===== src/rtl/mmio_tone_player.sv =====
// Memory-mapped square-wave note player: CPU stores queue note words in a small FIFO,
// which are played back-to-back on a registered 1-bit audio pin.
module mmio_tone_player #(
  parameter int FIFO_DEPTH = 4,
  parameter int TICK_DIV   = 50000
) (
  input  logic        clock,
  input  logic        reset,
  input  logic        wr_en,
  input  logic [31:0] wr_data,
  input  logic        stop,
  output logic        audioOut,
  output logic [31:0] status
);

  localparam int AW = $clog2(FIFO_DEPTH);
  localparam int CW = AW + 1;
  localparam int PW = $clog2(TICK_DIV);
  localparam logic [PW-1:0] PRESC_RELOAD = PW'(TICK_DIV - 1);

  typedef enum logic [1:0] {
    IDLE,
    LOAD,
    PLAY
  } state_t;

  logic [29:0]   fifoMem_q [FIFO_DEPTH];
  logic [AW-1:0] wrPtr_q, wrPtr_d;
  logic [AW-1:0] rdPtr_q, rdPtr_d;
  logic [CW-1:0] count_q, count_d;
  logic          overflow_q, overflow_d;
  state_t        state_q, state_d;
  logic [17:0]   halfPeriod_q, halfPeriod_d;
  logic [11:0]   duration_q, duration_d;
  logic [17:0]   hpCnt_q, hpCnt_d;
  logic [11:0]   durCnt_q, durCnt_d;
  logic [PW-1:0] presc_q, presc_d;
  logic          audio_q, audio_d;

  logic fifoEmpty, fifoFull, push, pop;
  logic [29:0] headWord;
  // The two control bits of the note word carry no meaning for this block.
  logic unusedCtrlBits;

  assign unusedCtrlBits = ^wr_data[31:30];

  assign fifoEmpty = (count_q == '0);
  assign fifoFull  = (count_q == CW'(FIFO_DEPTH));
  assign pop       = (state_q == IDLE) && !fifoEmpty && !stop;
  // A pop on the same edge frees a slot, so a push into a full FIFO still succeeds.
  assign push      = wr_en && !stop && (!fifoFull || pop);
  assign headWord  = fifoMem_q[rdPtr_q];

  always_ff @(posedge clock) begin
    if (push) fifoMem_q[wrPtr_q] <= wr_data[29:0];
  end

  always_ff @(posedge clock) begin
    if (reset) begin
      wrPtr_q      <= '0;
      rdPtr_q      <= '0;
      count_q      <= '0;
      overflow_q   <= 1'b0;
      state_q      <= IDLE;
      halfPeriod_q <= '0;
      duration_q   <= '0;
      hpCnt_q      <= '0;
      durCnt_q     <= '0;
      presc_q      <= '0;
      audio_q      <= 1'b0;
    end else begin
      wrPtr_q      <= wrPtr_d;
      rdPtr_q      <= rdPtr_d;
      count_q      <= count_d;
      overflow_q   <= overflow_d;
      state_q      <= state_d;
      halfPeriod_q <= halfPeriod_d;
      duration_q   <= duration_d;
      hpCnt_q      <= hpCnt_d;
      durCnt_q     <= durCnt_d;
      presc_q      <= presc_d;
      audio_q      <= audio_d;
    end
  end

  always_comb begin
    wrPtr_d      = wrPtr_q;
    rdPtr_d      = rdPtr_q;
    count_d      = count_q;
    overflow_d   = overflow_q;
    state_d      = state_q;
    halfPeriod_d = halfPeriod_q;
    duration_d   = duration_q;
    hpCnt_d      = hpCnt_q;
    durCnt_d     = durCnt_q;
    presc_d      = presc_q;
    audio_d      = audio_q;

    if (stop) begin
      wrPtr_d = '0;
      rdPtr_d = '0;
      count_d = '0;
    end else begin
      if (push) wrPtr_d = wrPtr_q + 1'b1;
      if (pop)  rdPtr_d = rdPtr_q + 1'b1;
      if (push && !pop)      count_d = count_q + 1'b1;
      else if (pop && !push) count_d = count_q - 1'b1;
      if (wr_en && !push) overflow_d = 1'b1;
    end

    if (stop) begin
      state_d = IDLE;
      audio_d = 1'b0;
    end else begin
      case (state_q)
        IDLE: begin
          audio_d = 1'b0;
          if (pop) begin
            halfPeriod_d = headWord[17:0];
            duration_d   = headWord[29:18];
            state_d      = LOAD;
          end
        end
        LOAD: begin
          if (duration_q == '0) begin
            audio_d = 1'b0;
            state_d = IDLE;
          end else begin
            durCnt_d = duration_q;
            presc_d  = PRESC_RELOAD;
            hpCnt_d  = (halfPeriod_q == '0) ? '0 : halfPeriod_q - 18'd1;
            audio_d  = (halfPeriod_q != '0);
            state_d  = PLAY;
          end
        end
        PLAY: begin
          // Rests keep the half-period counter parked at 0 and the pin low.
          if (hpCnt_q == '0) begin
            hpCnt_d = (halfPeriod_q == '0) ? '0 : halfPeriod_q - 18'd1;
            audio_d = (halfPeriod_q != '0) && !audio_q;
          end else begin
            hpCnt_d = hpCnt_q - 18'd1;
          end
          if (presc_q == '0) begin
            presc_d = PRESC_RELOAD;
            if (durCnt_q == 12'd1) begin
              audio_d = 1'b0;
              state_d = IDLE;
            end else begin
              durCnt_d = durCnt_q - 12'd1;
            end
          end else begin
            presc_d = presc_q - 1'b1;
          end
        end
        default: begin
          audio_d = 1'b0;
          state_d = IDLE;
        end
      endcase
    end
  end

  assign audioOut = audio_q;
  assign status   = {24'b0, 4'(count_q), overflow_q, fifoFull, fifoEmpty, state_q != IDLE};

endmodule


===== config.mk =====
export PLATFORM = ihp-sg13g2
export DESIGN_NAME = mmio_tone_player
export DESIGN_NICKNAME = d
export VERILOG_FILES = /design/src/rtl/mmio_tone_player.sv
export SDC_FILE = /design/constraint.sdc
export NUM_CORES = 1
export LEC_CHECK = 0
export BUFFER_PORTS_ARGS = -buffer_cell sg13g2_buf_4
export CAP_MARGIN = 5
export CORE_MARGIN = 24
export CORE_UTILIZATION = 55
export DETAILED_ROUTE_END_ITERATION = 8
export GPL_ROUTABILITY_DRIVEN = 0
export GPL_TIMING_DRIVEN = 1
export PLACE_DENSITY_LB_ADDON = 0.12
export SYNTH_ARGS = -nofsm -noshare
export SYNTH_HDL_FRONTEND = slang
export SYNTH_SLANG_ARGS = --single-unit
export TNS_END_PERCENT = 1

===== constraint.sdc =====
create_clock -name clock -period 2 [get_ports clock]
set_input_delay 0.4 -clock clock [delete_from_list [all_inputs] [get_ports clock]]
set_output_delay 0.4 -clock clock [all_outputs]
set_load 0.01 [all_outputs]

* After elaboration in Yosys (flattened, before gate mapping)
Memory sizes are Yosys's and may differ from the RTL's. A register that Yosys moved wholly into a read port is not among the register bits. Cells that the tools add are included. Widths: inputs -> output; s select.
Storage, ports and cells: register bits after elaboration 57, RAM bits 120, input port bits 36, memories kept 1
Operators by class: $add $sub $neg 8, equal/unequal tests 9, multiplexer cells 25, bitwise gates (word level) 1, reduce and logical (&&, ||, !) cells 31
Memories:
- fifoMem_q | depth 4, width 30, read ports 1, clocked after Yosys merged registers in 1, write ports 1, RTL line 27 | logic [29:0] fifoMem_q [FIFO_DEPTH];
Operators with widths (count):
- $mux 18 | 3
- $logic_not 18->1 | 2
- $mux 12 | 3
- $pmux 18 s2 | 1
- $sub 18x1->18 const B | 2
- $mux 16 | 2
- $pmux 16 s2 | 1
- $pmux 12 s2 | 1
- $reduce_bool 18->1 | 1
- $logic_not 16->1 | 1
- $sub 16x1->16 const B | 1
- $eq 12x1->1 const B | 1
- $logic_not 12->1 | 1
- $sub 12x1->12 const B | 1
- $ne 2x2->1 const B | 5
- $reduce_and 3->1 | 3
- $logic_and 1x1->1 | 8
- $mux 2 | 4
- $logic_not 1->1 | 6
- $mux 1 | 6
- $mux 3 | 2
- $pmux 2 s3 | 1
- $reduce_bool 2->1 | 3
- $reduce_and 5->1 | 1
- other kinds (13) | 14

* Longest topological paths before layout
Gate-level depths: netlist of run 1.
depth in word-level cells 10, gate-level depth with buffers 10

* Worst setup path before layout of run 1
No wires, ideal clock.
path kind input to register, start point in stop, end point mem fifoMem_q[1][0], setup time 118 ps, arrival 1324 ps, required time 1882 ps, slack 558 ps, stages 9, path buffers 3, path through buf_1 > inv_1 > nand2_1 > nor2_1 > nand2_1 > or2_1 > buf_2 > buf_4 > mux2_1
Between the ends: cells in the longest elaborated chain, start to end 6, elaborated cells between the ends (all ways) 7, those cells by class mux (2); reduce/logical (5)
Ends and longest elaborated chain:
- start: declaration | RTL line 11 | input logic stop,
- $logic_not 1->1 * | RTL line 49, 51
- $logic_and 1x1->1 | RTL line 49 | assign pop = (state_q == IDLE) && !fifoEmpty && !stop;
- $logic_or 1x1->1 | RTL line 51 | assign push = wr_en && !stop && (!fifoFull || pop);
- $logic_and 1x1->1 * | RTL line 51
- $mux 1 * | RTL line 55 | if (push) fifoMem_q[wrPtr_q] <= wr_data[29:0];
- $mux 1 (not written as such) * | RTL line 55
- end: declaration | RTL line 27
Every way passes the cells marked *; elsewhere a longest branch is shown, timed or not.

* Final worst setup path of run 1
start point reg presc_q[0], end point reg durCnt_q[2]
Between the ends: cells in the longest elaborated chain, start to end 3
Ends and longest elaborated chain:
- start: declaration | RTL line 37 | logic [PW-1:0] presc_q, presc_d;
- start signal: assignment | RTL line 81 | presc_q <= presc_d;
- $logic_not 16->1 | RTL line 144 | if (presc_q == '0) begin
- $ne 2x2->1 (no line)
- $reduce_and 5->1 (no line)
- end signal: assignment | RTL line 80 | durCnt_q <= durCnt_d;
- end: declaration | RTL line 36 | logic [11:0] durCnt_q, durCnt_d;
Every way passes these cells. A chain may end at the register's enable or synchronous reset.

==> results of run 1 <==
==> power groups by stage <==
| stage | sequential (mW) | clock, mW | combinational, mW |
|---|---|---|---|
| 6_report | 6.08 | 3.37 | 0.606 |
| 3_5_place_dp | 6.12 | 0 | 0.597 |
| 2_1_floorplan | 6.08 | 0 | 0.474 |
| 4_1_cts | 6.08 | 3.41 | 0.601 |
| 5_1_grt | 6.10 | 3.55 | 0.673 |
| 3_3_place_gp | 6.12 | 0 | 0.588 |
==> final timing paths <==
check / startpoint / end / slack (ps)
max: presc_q[0] / durCnt_q[2] / 260
min: reset / presc_q[0] / 250
max reg2reg: presc_q[0] / durCnt_q[2] / 260
min reg2reg: hpCnt_q[17] / hpCnt_q[17] / 310
==> flip-flops by register name, indices dropped and copies added (netlist names) <==
register      cells
duration_q       12
state_q           2
wrPtr_q           2
overflow_q        1
hpCnt_q          18
fifoMem_q       120
audioOut          1
rdPtr_q           2
halfPeriod_q     18
durCnt_q         12
presc_q          16
count_q           3
==> cell usage after synthesis, types with 2 or more instances <==
cell type  number
dfrbpq_1      207
mux2_1        123
nand2_1        87
buf_1          83
a21oi_1        72
o21ai_1        55
nor2_1         54
nor3_1         37
mux4_1         30
nand3_1        20
nor4_1         20
xnor2_1        17
buf_2          16
a22oi_1        14
inv_1          14
a21o_1         11
nand2b_1       11
nor2b_1        11
or2_1           9
buf_4           8
and2_1          7
or4_1           7
xor2_1          7
a221oi_1        6
nand3b_1        6
or3_1           5
and3_1          4
nand4_1         4
and4_1          2
nor3_2          2
nor4_2          2
==> logic make-up after synthesis <==
kind of cell,share of synthesized area (%)
other,0.0764
AND/OR/NAND/NOR,13.7
buffers and inverters,5.19
XOR/XNOR,1.83
multiplexers,17.8
AO/OA/AOI/OAI,8.06
flip-flops,53.4
==> critical path, stage by stage, from the launching register on <==
cell      delay, ps
dfrbpq_1        230
nor4_2          270
nand3b_1        220
nor4_2          240
and3_2          210
o21ai_1         130
buf_1           190
o21ai_1         120
==> cell type report <==
type | instances | area [um^2]
multi-input cells | 627 | 7850
repair buffers | 120 | 1200
inverters | 14 | 76.2
clock buffers | 33 | 1390
tie cells | 232 | 1680
fillers | 1588 | 11400
flip-flops and latches | 207 | 10100
clock inverters | 1 | 5.44
==> metrics by stage <==
stage | area [um^2] | total power [mW] | hold slack (ps)
3_5_place_dp | 21000 | 6.72 | 300
4_1_cts | 22300 | 10.1 | 233
6_report | 22300 | 10.0 | 253
3_3_place_gp | 21000 | 6.71 | 297
2_1_floorplan | 20700 | 6.56 | 260
5_1_grt | 22300 | 10.3 | 233
==> routing by layer <==
layer   vias to the layer above  wire length, um  track usage [%]
Metal5                        -                0                0
Metal4                        0              709           0.0319
Metal3                      105            14200             12.6
Metal2                     3193            15600             17.7
Metal1                     3887                -                -
==> impl_metrics.toml, run 1 <==
[pwr]
leakage_nw = 846
clkPwrFrac_pct = 33.5
ir_drop_mv = 5.05
internal_power_mw = 8.51
power.switching_mw = 1.54
p_sw_share_pct = 15.3
p_seq_share_pct = 60.5
combPwrFrac_pct = 6.0
power.density_nw_per_um2 = 450

[timing]
post-route-period-util_pct = 87.0
fmax_mhz = 575
worst_slack_ps = 260
slew_headroom_pct = 84.8
period_needed_ps = 1740
finalSetupTns_ps = 0
slew_violations = 0
tightestPinTransition_ps = 382
hold_viol_final = 0
setup_violations = 0
rsz0062_at_grt = "false"
fin_skew_ps = 10.2
drv_fanout = 0

[finish]
final_cells = 1234
finalNetCount = 1269
fin_util_pct = 66.3
drive_gt1_share_pct = 7.46
area_growth_pct = 17.7
final_cell_mix = "dfrbpq_1, tiehi, mux2_1"
antenna_cells = 0

[placed_design]
io_buffers = 41
place_ws_ps = 236
dpl.cell_count = 1200
post-dp-hpwl_um = 23400

[die]
dieArea_um2 = 54700
nWellTaps = 0
io_pins = 69
start_util_pct = 56.3
die_w_um = 234
fp.dieH_um = 234
rows = 48
core_um2 = 33700

[synth]
synth_seq_cells = 207
synth.distinct_cells = 38
netlist_instances = 958
netlist_area_um2 = 19000
yosysWarnings = 1
yosysSeqAreaShare_pct = 53.4
netlist_top_cells_area = "dfrbpq_1, mux2_1, mux4_1"
yosys.area.top_type = "dfrbpq_1"
synth_top_cell_area_share_pct = 53.4
avgSynthCellArea_um2 = 19.8
synthFlopType = "dfrbpq_1"

[detailed_routing]
wl_um = 30500
vias = 7185
drtAntennaViolNets = 0
drc_errors = 0
via_per_inst = 5.82
wl_per_cell_um = 24.7
drtIter0Drc = 255
dr.pass1.iters = 4

[clock_network]
cts_tree = "done"
clock_sinks = 207
htree_levels = 2
hold_buffers = 0
cts_setup_buffers = 0
clk_pin_slew_ps = 30
cts_buffers = 31
root_buffer = "buf_8"
ctsLongestPathBuffers = 3
insertion_delay_ps = 300
cts_resized = 0

[hold_path]
hp-class = "input pin to flip-flop"
min_path_cells = 2

[worst_setup_path]
worst-path-max-fanout = 7
worstPathRequired_ps = 2160
start_kind = "flip-flop"
crit_type = "flip-flop to flip-flop"
crit_arrival_ps = 1900
reg2reg_depth = 7
crit_path_end_kind = "flip-flop"

[global_route]
grt_max_degree = 9
grt_pass1_vias = 7610
antenna_found_initial = 0
grt_pass1_wl_um = 49300
grt_usage_pct = 7.46
grt_overflow = 0

[flow_run]
maxCapViolations = 0

[run_status]
status = "completed"
Power figures use the tool's default switching activity.
==> inputs of run 2 (changes only) <==
Settings changed: REMOVE_ABC_BUFFERS set to 1.
==> run 2 against run 1 <==
Cell area about the same. Final cell count up 0.24%. Critical path depth unchanged. Worst hold slack better by 18 ps. Clock-buffer cell count unchanged. Sequential share of layout area about the same. Combinational power up 1%. Core utilization up 0.059 points. Non-clock buffer count up 3. Power about the same. Via count up 0.49%. Flip-flop and latch count unchanged. Critical path type unchanged. Largest cell class unchanged. Largest power group unchanged.
==> impl_metrics.toml, run 2 (synthesis results as in run 1) <==
[run_status]
status = "completed"

[clock_network]
cts_tree = "done"
cts_setup_buffers = 0
clock_sinks = 207
cts_buffers = 31
insertion_delay_ps = 300
hold_buffers = 0
cts_resized = 0
htree_levels = 2
clk_pin_slew_ps = 30
ctsLongestPathBuffers = 3
root_buffer = "buf_8"

[finish]
final_cells = 1237
regMostFlops = "fifoMem_q"
area_growth_pct = 17.8
finalNetCount = 1272
antenna_cells = 0
final_cell_mix = "dfrbpq_1, tiehi, mux2_1"
reg.largest.list = "fifoMem_q x120, halfPeriod_q x18, hpCnt_q x18"
fin_util_pct = 66.4
drive_gt1_share_pct = 7.44
largest_reg_flops = 120

[worst_setup_path]
crit_path_end_kind = "flip-flop"
crit_arrival_ps = 1900
critPathMaxStageDelay_ps = 260
start_kind = "flip-flop"
crit_type = "flip-flop to flip-flop"
reg2reg_from = "presc_q[0]"
cpLargestDelayFamily = "simple AND/OR/NAND/NOR gates"
worst-path-max-fanout = 8
worstPathRequired_ps = 2160
crit_chain = "nor4_2 > nand3b_1 > nor4_2 > and3_2 > o21ai_1 > buf_1 > o21ai_1"
path_buf_inv = 1
cpMaxStageDelayCell = "nor4_2"
cp-startpoint = "presc_q[0]"

[global_route]
grt_pass1_vias = 7610
grt_pass1_wl_um = 50100
grt_usage_pct = 7.66
antenna_found_initial = 0
grt_overflow = 0
grt_max_degree = 9

[die]
start_util_pct = 56.3
nWellTaps = 0
die_w_um = 234
io_pins = 69
core_um2 = 33700
fp.dieH_um = 234
dieArea_um2 = 54700
rows = 48

[pwr]
power.switching_mw = 1.54
combPwrFrac_pct = 6.1
internal_power_mw = 8.51
ir_drop_mv = 4.89
leakage_nw = 848
p_sw_share_pct = 15.4
clkPwrFrac_pct = 33.4
p_seq_share_pct = 60.5
power.density_nw_per_um2 = 449

[timing]
fin_hold_ws_ps = 271
post-route-period-util_pct = 86.6
slew_violations = 0
period_needed_ps = 1730
fin_skew_ps = 9.80
hold_viol_final = 0
rsz0062_at_grt = "false"
setup_violations = 0
slew_headroom_pct = 83.1
tightestPinTransition_ps = 424
finalSetupTns_ps = 0
drv_fanout = 0
fmax_mhz = 577

[detailed_routing]
metal2_length_um = 17200
via_per_inst = 5.84
wl_um = 31700
vias = 7220
wl_metal3_um = 14000
drtAntennaViolNets = 0
dr.pass1.iters = 4
drc_errors = 0
wl_metal4_um = 493
drtIter0Drc = 329
wl_per_cell_um = 25.6

[placed_design]
dpl.cell_count = 1203
post-dp-hpwl_um = 24200
io_buffers = 41

[flow_run]
maxCapViolations = 0

[hold_path]
hp-class = "input pin to flip-flop"
min_from = "reset"
==> run 2: changes by cell type in the layout (fill, tap and decap cells not counted) <==
| cell | change |
|---|---|
| buf_2 | +2 |
| buf_8 | +1 |
| buf_4 | -3 |
| buf_1 | +3 |
==> run 2: cell type report <==
| cell class | instances | area (um^2) |
|---|---|---|
| clock buffers | 33 | 1390 |
| inverters | 14 | 76.2 |
| flip-flops and latches | 207 | 10100 |
| clock inverters | 1 | 5.44 |
| multi-input cells | 627 | 7850 |
| fillers | 1587 | 11300 |
| repair buffers | 123 | 1220 |
| tie cells | 232 | 1680 |
==> run 2: per-stage QoR <==
stage	area, um^2	setup WS [ps]	total power [mW]
after CTS	22400	249	10.1
final	22400	268	10.1
after global placement	21000	242	6.71
after detailed placement	21000	242	6.73
after global routing	22400	83.8	10.3
after floorplan	19700	-963	6.53
==> run 2: final timing paths <==
path,endpoint,slack (ps),cells after the start
worst max-delay path,durCnt_q[2],270,7
worst min-delay path,hpCnt_q[0],270,2
worst max register to register,durCnt_q[2],270,7
worst min register to register,durCnt_q[10],300,2
==> run 2: power groups by stage <==
stage	logic [mW]	registers, mW	clock network (mW)
final	0.615	6.08	3.36
after global routing	0.677	6.10	3.56
after CTS	0.609	6.08	3.40
after detailed placement	0.605	6.13	0
after global placement	0.590	6.12	0
after floorplan	0.446	6.09	0
==> run 2: routing by layer <==
| metal | GRT usage (%) | vias up | share of wire [%] |
|---|---|---|---|
| Metal4 | 0 | 3 | 1.6 |
| Metal3 | 12.3 | 108 | 44 |
| Metal2 | 19.0 | 3209 | 54 |
| Metal5 | 0 | - | 0.098 |
| Metal1 | - | 3900 | - |
==> run 2: worst reg2reg max path: stages (launching register included) <==
cell and delay [ps]:
dfrbpq_1 240, nor4_2 260, nand3b_1 220, nor4_2 240
and3_2 210, o21ai_1 100, buf_1 180, o21ai_1 140
==> inputs of run 3 (changes only) <==
Settings changed: CELL_PAD_IN_SITES_DETAIL_PLACEMENT set to 1, CELL_PAD_IN_SITES_GLOBAL_PLACEMENT set to 1, CORE_UTILIZATION 55 to 51, CTS_BUF_LIST set to sg13g2_buf_8, PLACE_DENSITY_LB_ADDON 0.12 to 0.1.
==> run 3 against run 2 <==
Power shrank 11%. Combinational power rose by 2%. Die area is 6.2% higher. Cell area is 2.4% lower. Flip-flop and latch count stayed put. First-iteration DRC count is 15% lower. Non-clock buffer count increased by 1. Fmax fell by 0.94%. Worst setup slack got worse by 16 ps. Largest power group unchanged. Highest routed layer is now Metal4.
==> impl_metrics.toml, run 3 (synthesis results as in run 1) <==
[run_status]
status = "completed"

[worst_setup_path]
critPathMaxStageDelay_ps = 380
crit_chain = "nor3_1 > and4_1 > nand3_1 > a21oi_1 > buf_1 > nand3_1 > a21oi_1"
worst-path-max-fanout = 8
cpMaxStageDelayCell = "a21oi_1"
r2r_slack_ps = 250
crit_path_end_kind = "flip-flop"
crit_arrival_ps = 1890
start_kind = "flip-flop"
crit_type = "flip-flop to flip-flop"
worstPathRequired_ps = 2140

[finish]
drive_gt1_share_pct = 7.84
largest_reg_flops = 120
multi_input_area_um2 = 7850
fin_util_pct = 60.0
final_cell_mix = "dfrbpq_1, tiehi, mux2_1"
finalNetCount = 1273
antenna_cells = 0
seq_area_um2 = 10100
fillers = 2227
reg.largest.list = "fifoMem_q x120, halfPeriod_q x18, hpCnt_q x18"
area_growth_pct = 14.9
regMostFlops = "fifoMem_q"

[timing]
post-route-period-util_pct = 87.4
finalSetupTns_ps = 0
rsz0062_at_grt = "false"
fin_skew_ps = 13.8
slew_headroom_pct = 82.4
hold_viol_final = 0
fmax_mhz = 572
drv_fanout = 0
period_needed_ps = 1750
tightestPinTransition_ps = 441
slew_violations = 0
setup_violations = 0

[global_route]
grt_pass1_wl_um = 53400
grt_overflow = 0
grt_usage_pct = 7.64
gr-usage-metal4_pct = 0.0150
busiest_layer = "Metal2"
grt_max_degree = 9
use_metal2_pct = 19.5
antenna_found_initial = 0
grt_use_metal3_pct = 11.8
grt_pass1_vias = 8035

[clock_network]
ctsLongestPathBuffers = 3
root_buffer = "buf_8"
cts_tree = "done"
hold_buffers = 0
cts_buffers = 31
cts_resized = 0
clock_sinks = 207
htree_levels = 2
insertion_delay_ps = 270
cts_setup_buffers = 0
clk_pin_slew_ps = 40

[die]
core_um2 = 36400
dieArea_um2 = 58100
nWellTaps = 0
start_util_pct = 52.2
fp.dieH_um = 241
rows = 50
io_pins = 69
die_w_um = 241

[detailed_routing]
vias = 7191
drc_errors = 0
dr.pass1.iters = 4
drtIter0Drc = 281
via_per_inst = 5.81
drtAntennaViolNets = 0
wl_per_cell_um = 27.0
wl_um = 33400

[hold_path]
hp-class = "input pin to flip-flop"

[pwr]
ir_drop_mv = 5.09
power.density_nw_per_um2 = 409
leakage_nw = 918

[placed_design]
io_buffers = 41
post-dp-hpwl_um = 26100

[flow_run]
maxCapViolations = 0
-- run 3: cell count changes in the layout (fill, tap and decap cells not counted) --
cell / change
buf_1: -4
buf_4: +1
buf_8: +31
buf_2: +1
buf_16: -28
-- run 3: path summary, 6_finish.rpt --
check	startpoint	endpoint	cells after the start
setup reg to reg	hpCnt_q[3]	hpCnt_q[10]	7
hold reg to reg	durCnt_q[10]	durCnt_q[10]	2
setup / recovery	hpCnt_q[3]	hpCnt_q[10]	7
hold / removal	reset	presc_q[2]	2
-- run 3: area by class of cell --
cell class | instances | area share [%]
multi-input combinational | 627 | 36.0
timing repair buffer | 124 | 5.90
clock buffer | 33 | 3.57
sequential | 207 | 46.5
inverter | 14 | 0.349
clock inverter | 1 | 0.0249
tie | 232 | 7.72
-- run 3: report_power, final --
part	switching [mW]	total, mW	internal (mW)
registers	0.102	6.07	5.96
logic	0.293	0.625	0.332
clock network	1.01	2.22	1.22
-- run 3: critical path, delay by kind of cell, from the launching register on --
family	cells	cell delay [ps]
flops	1	210
buf+inv	1	170
simple gates	4	790
compound gates	2	460
-- run 3: through the flow --
step	cells	power (mW)	hold slack, ps	worst slack, ps	area, um^2
final	1238	8.91	301	251	21800
after CTS	1238	8.95	291	257	21800
after floorplan	1080	6.53	275	-963	19700
after global routing	1238	9.19	279	73.4	21800
after detailed placement	1204	6.75	297	135	21000
after global placement	1204	6.72	296	212	21000
-- run 3: layer usage --
layer   routed length (um)  vias up
Metal4                 288        0
Metal1                   -     3896
Metal2               19000     3250
Metal3               14200       45
Metal5                   0        -
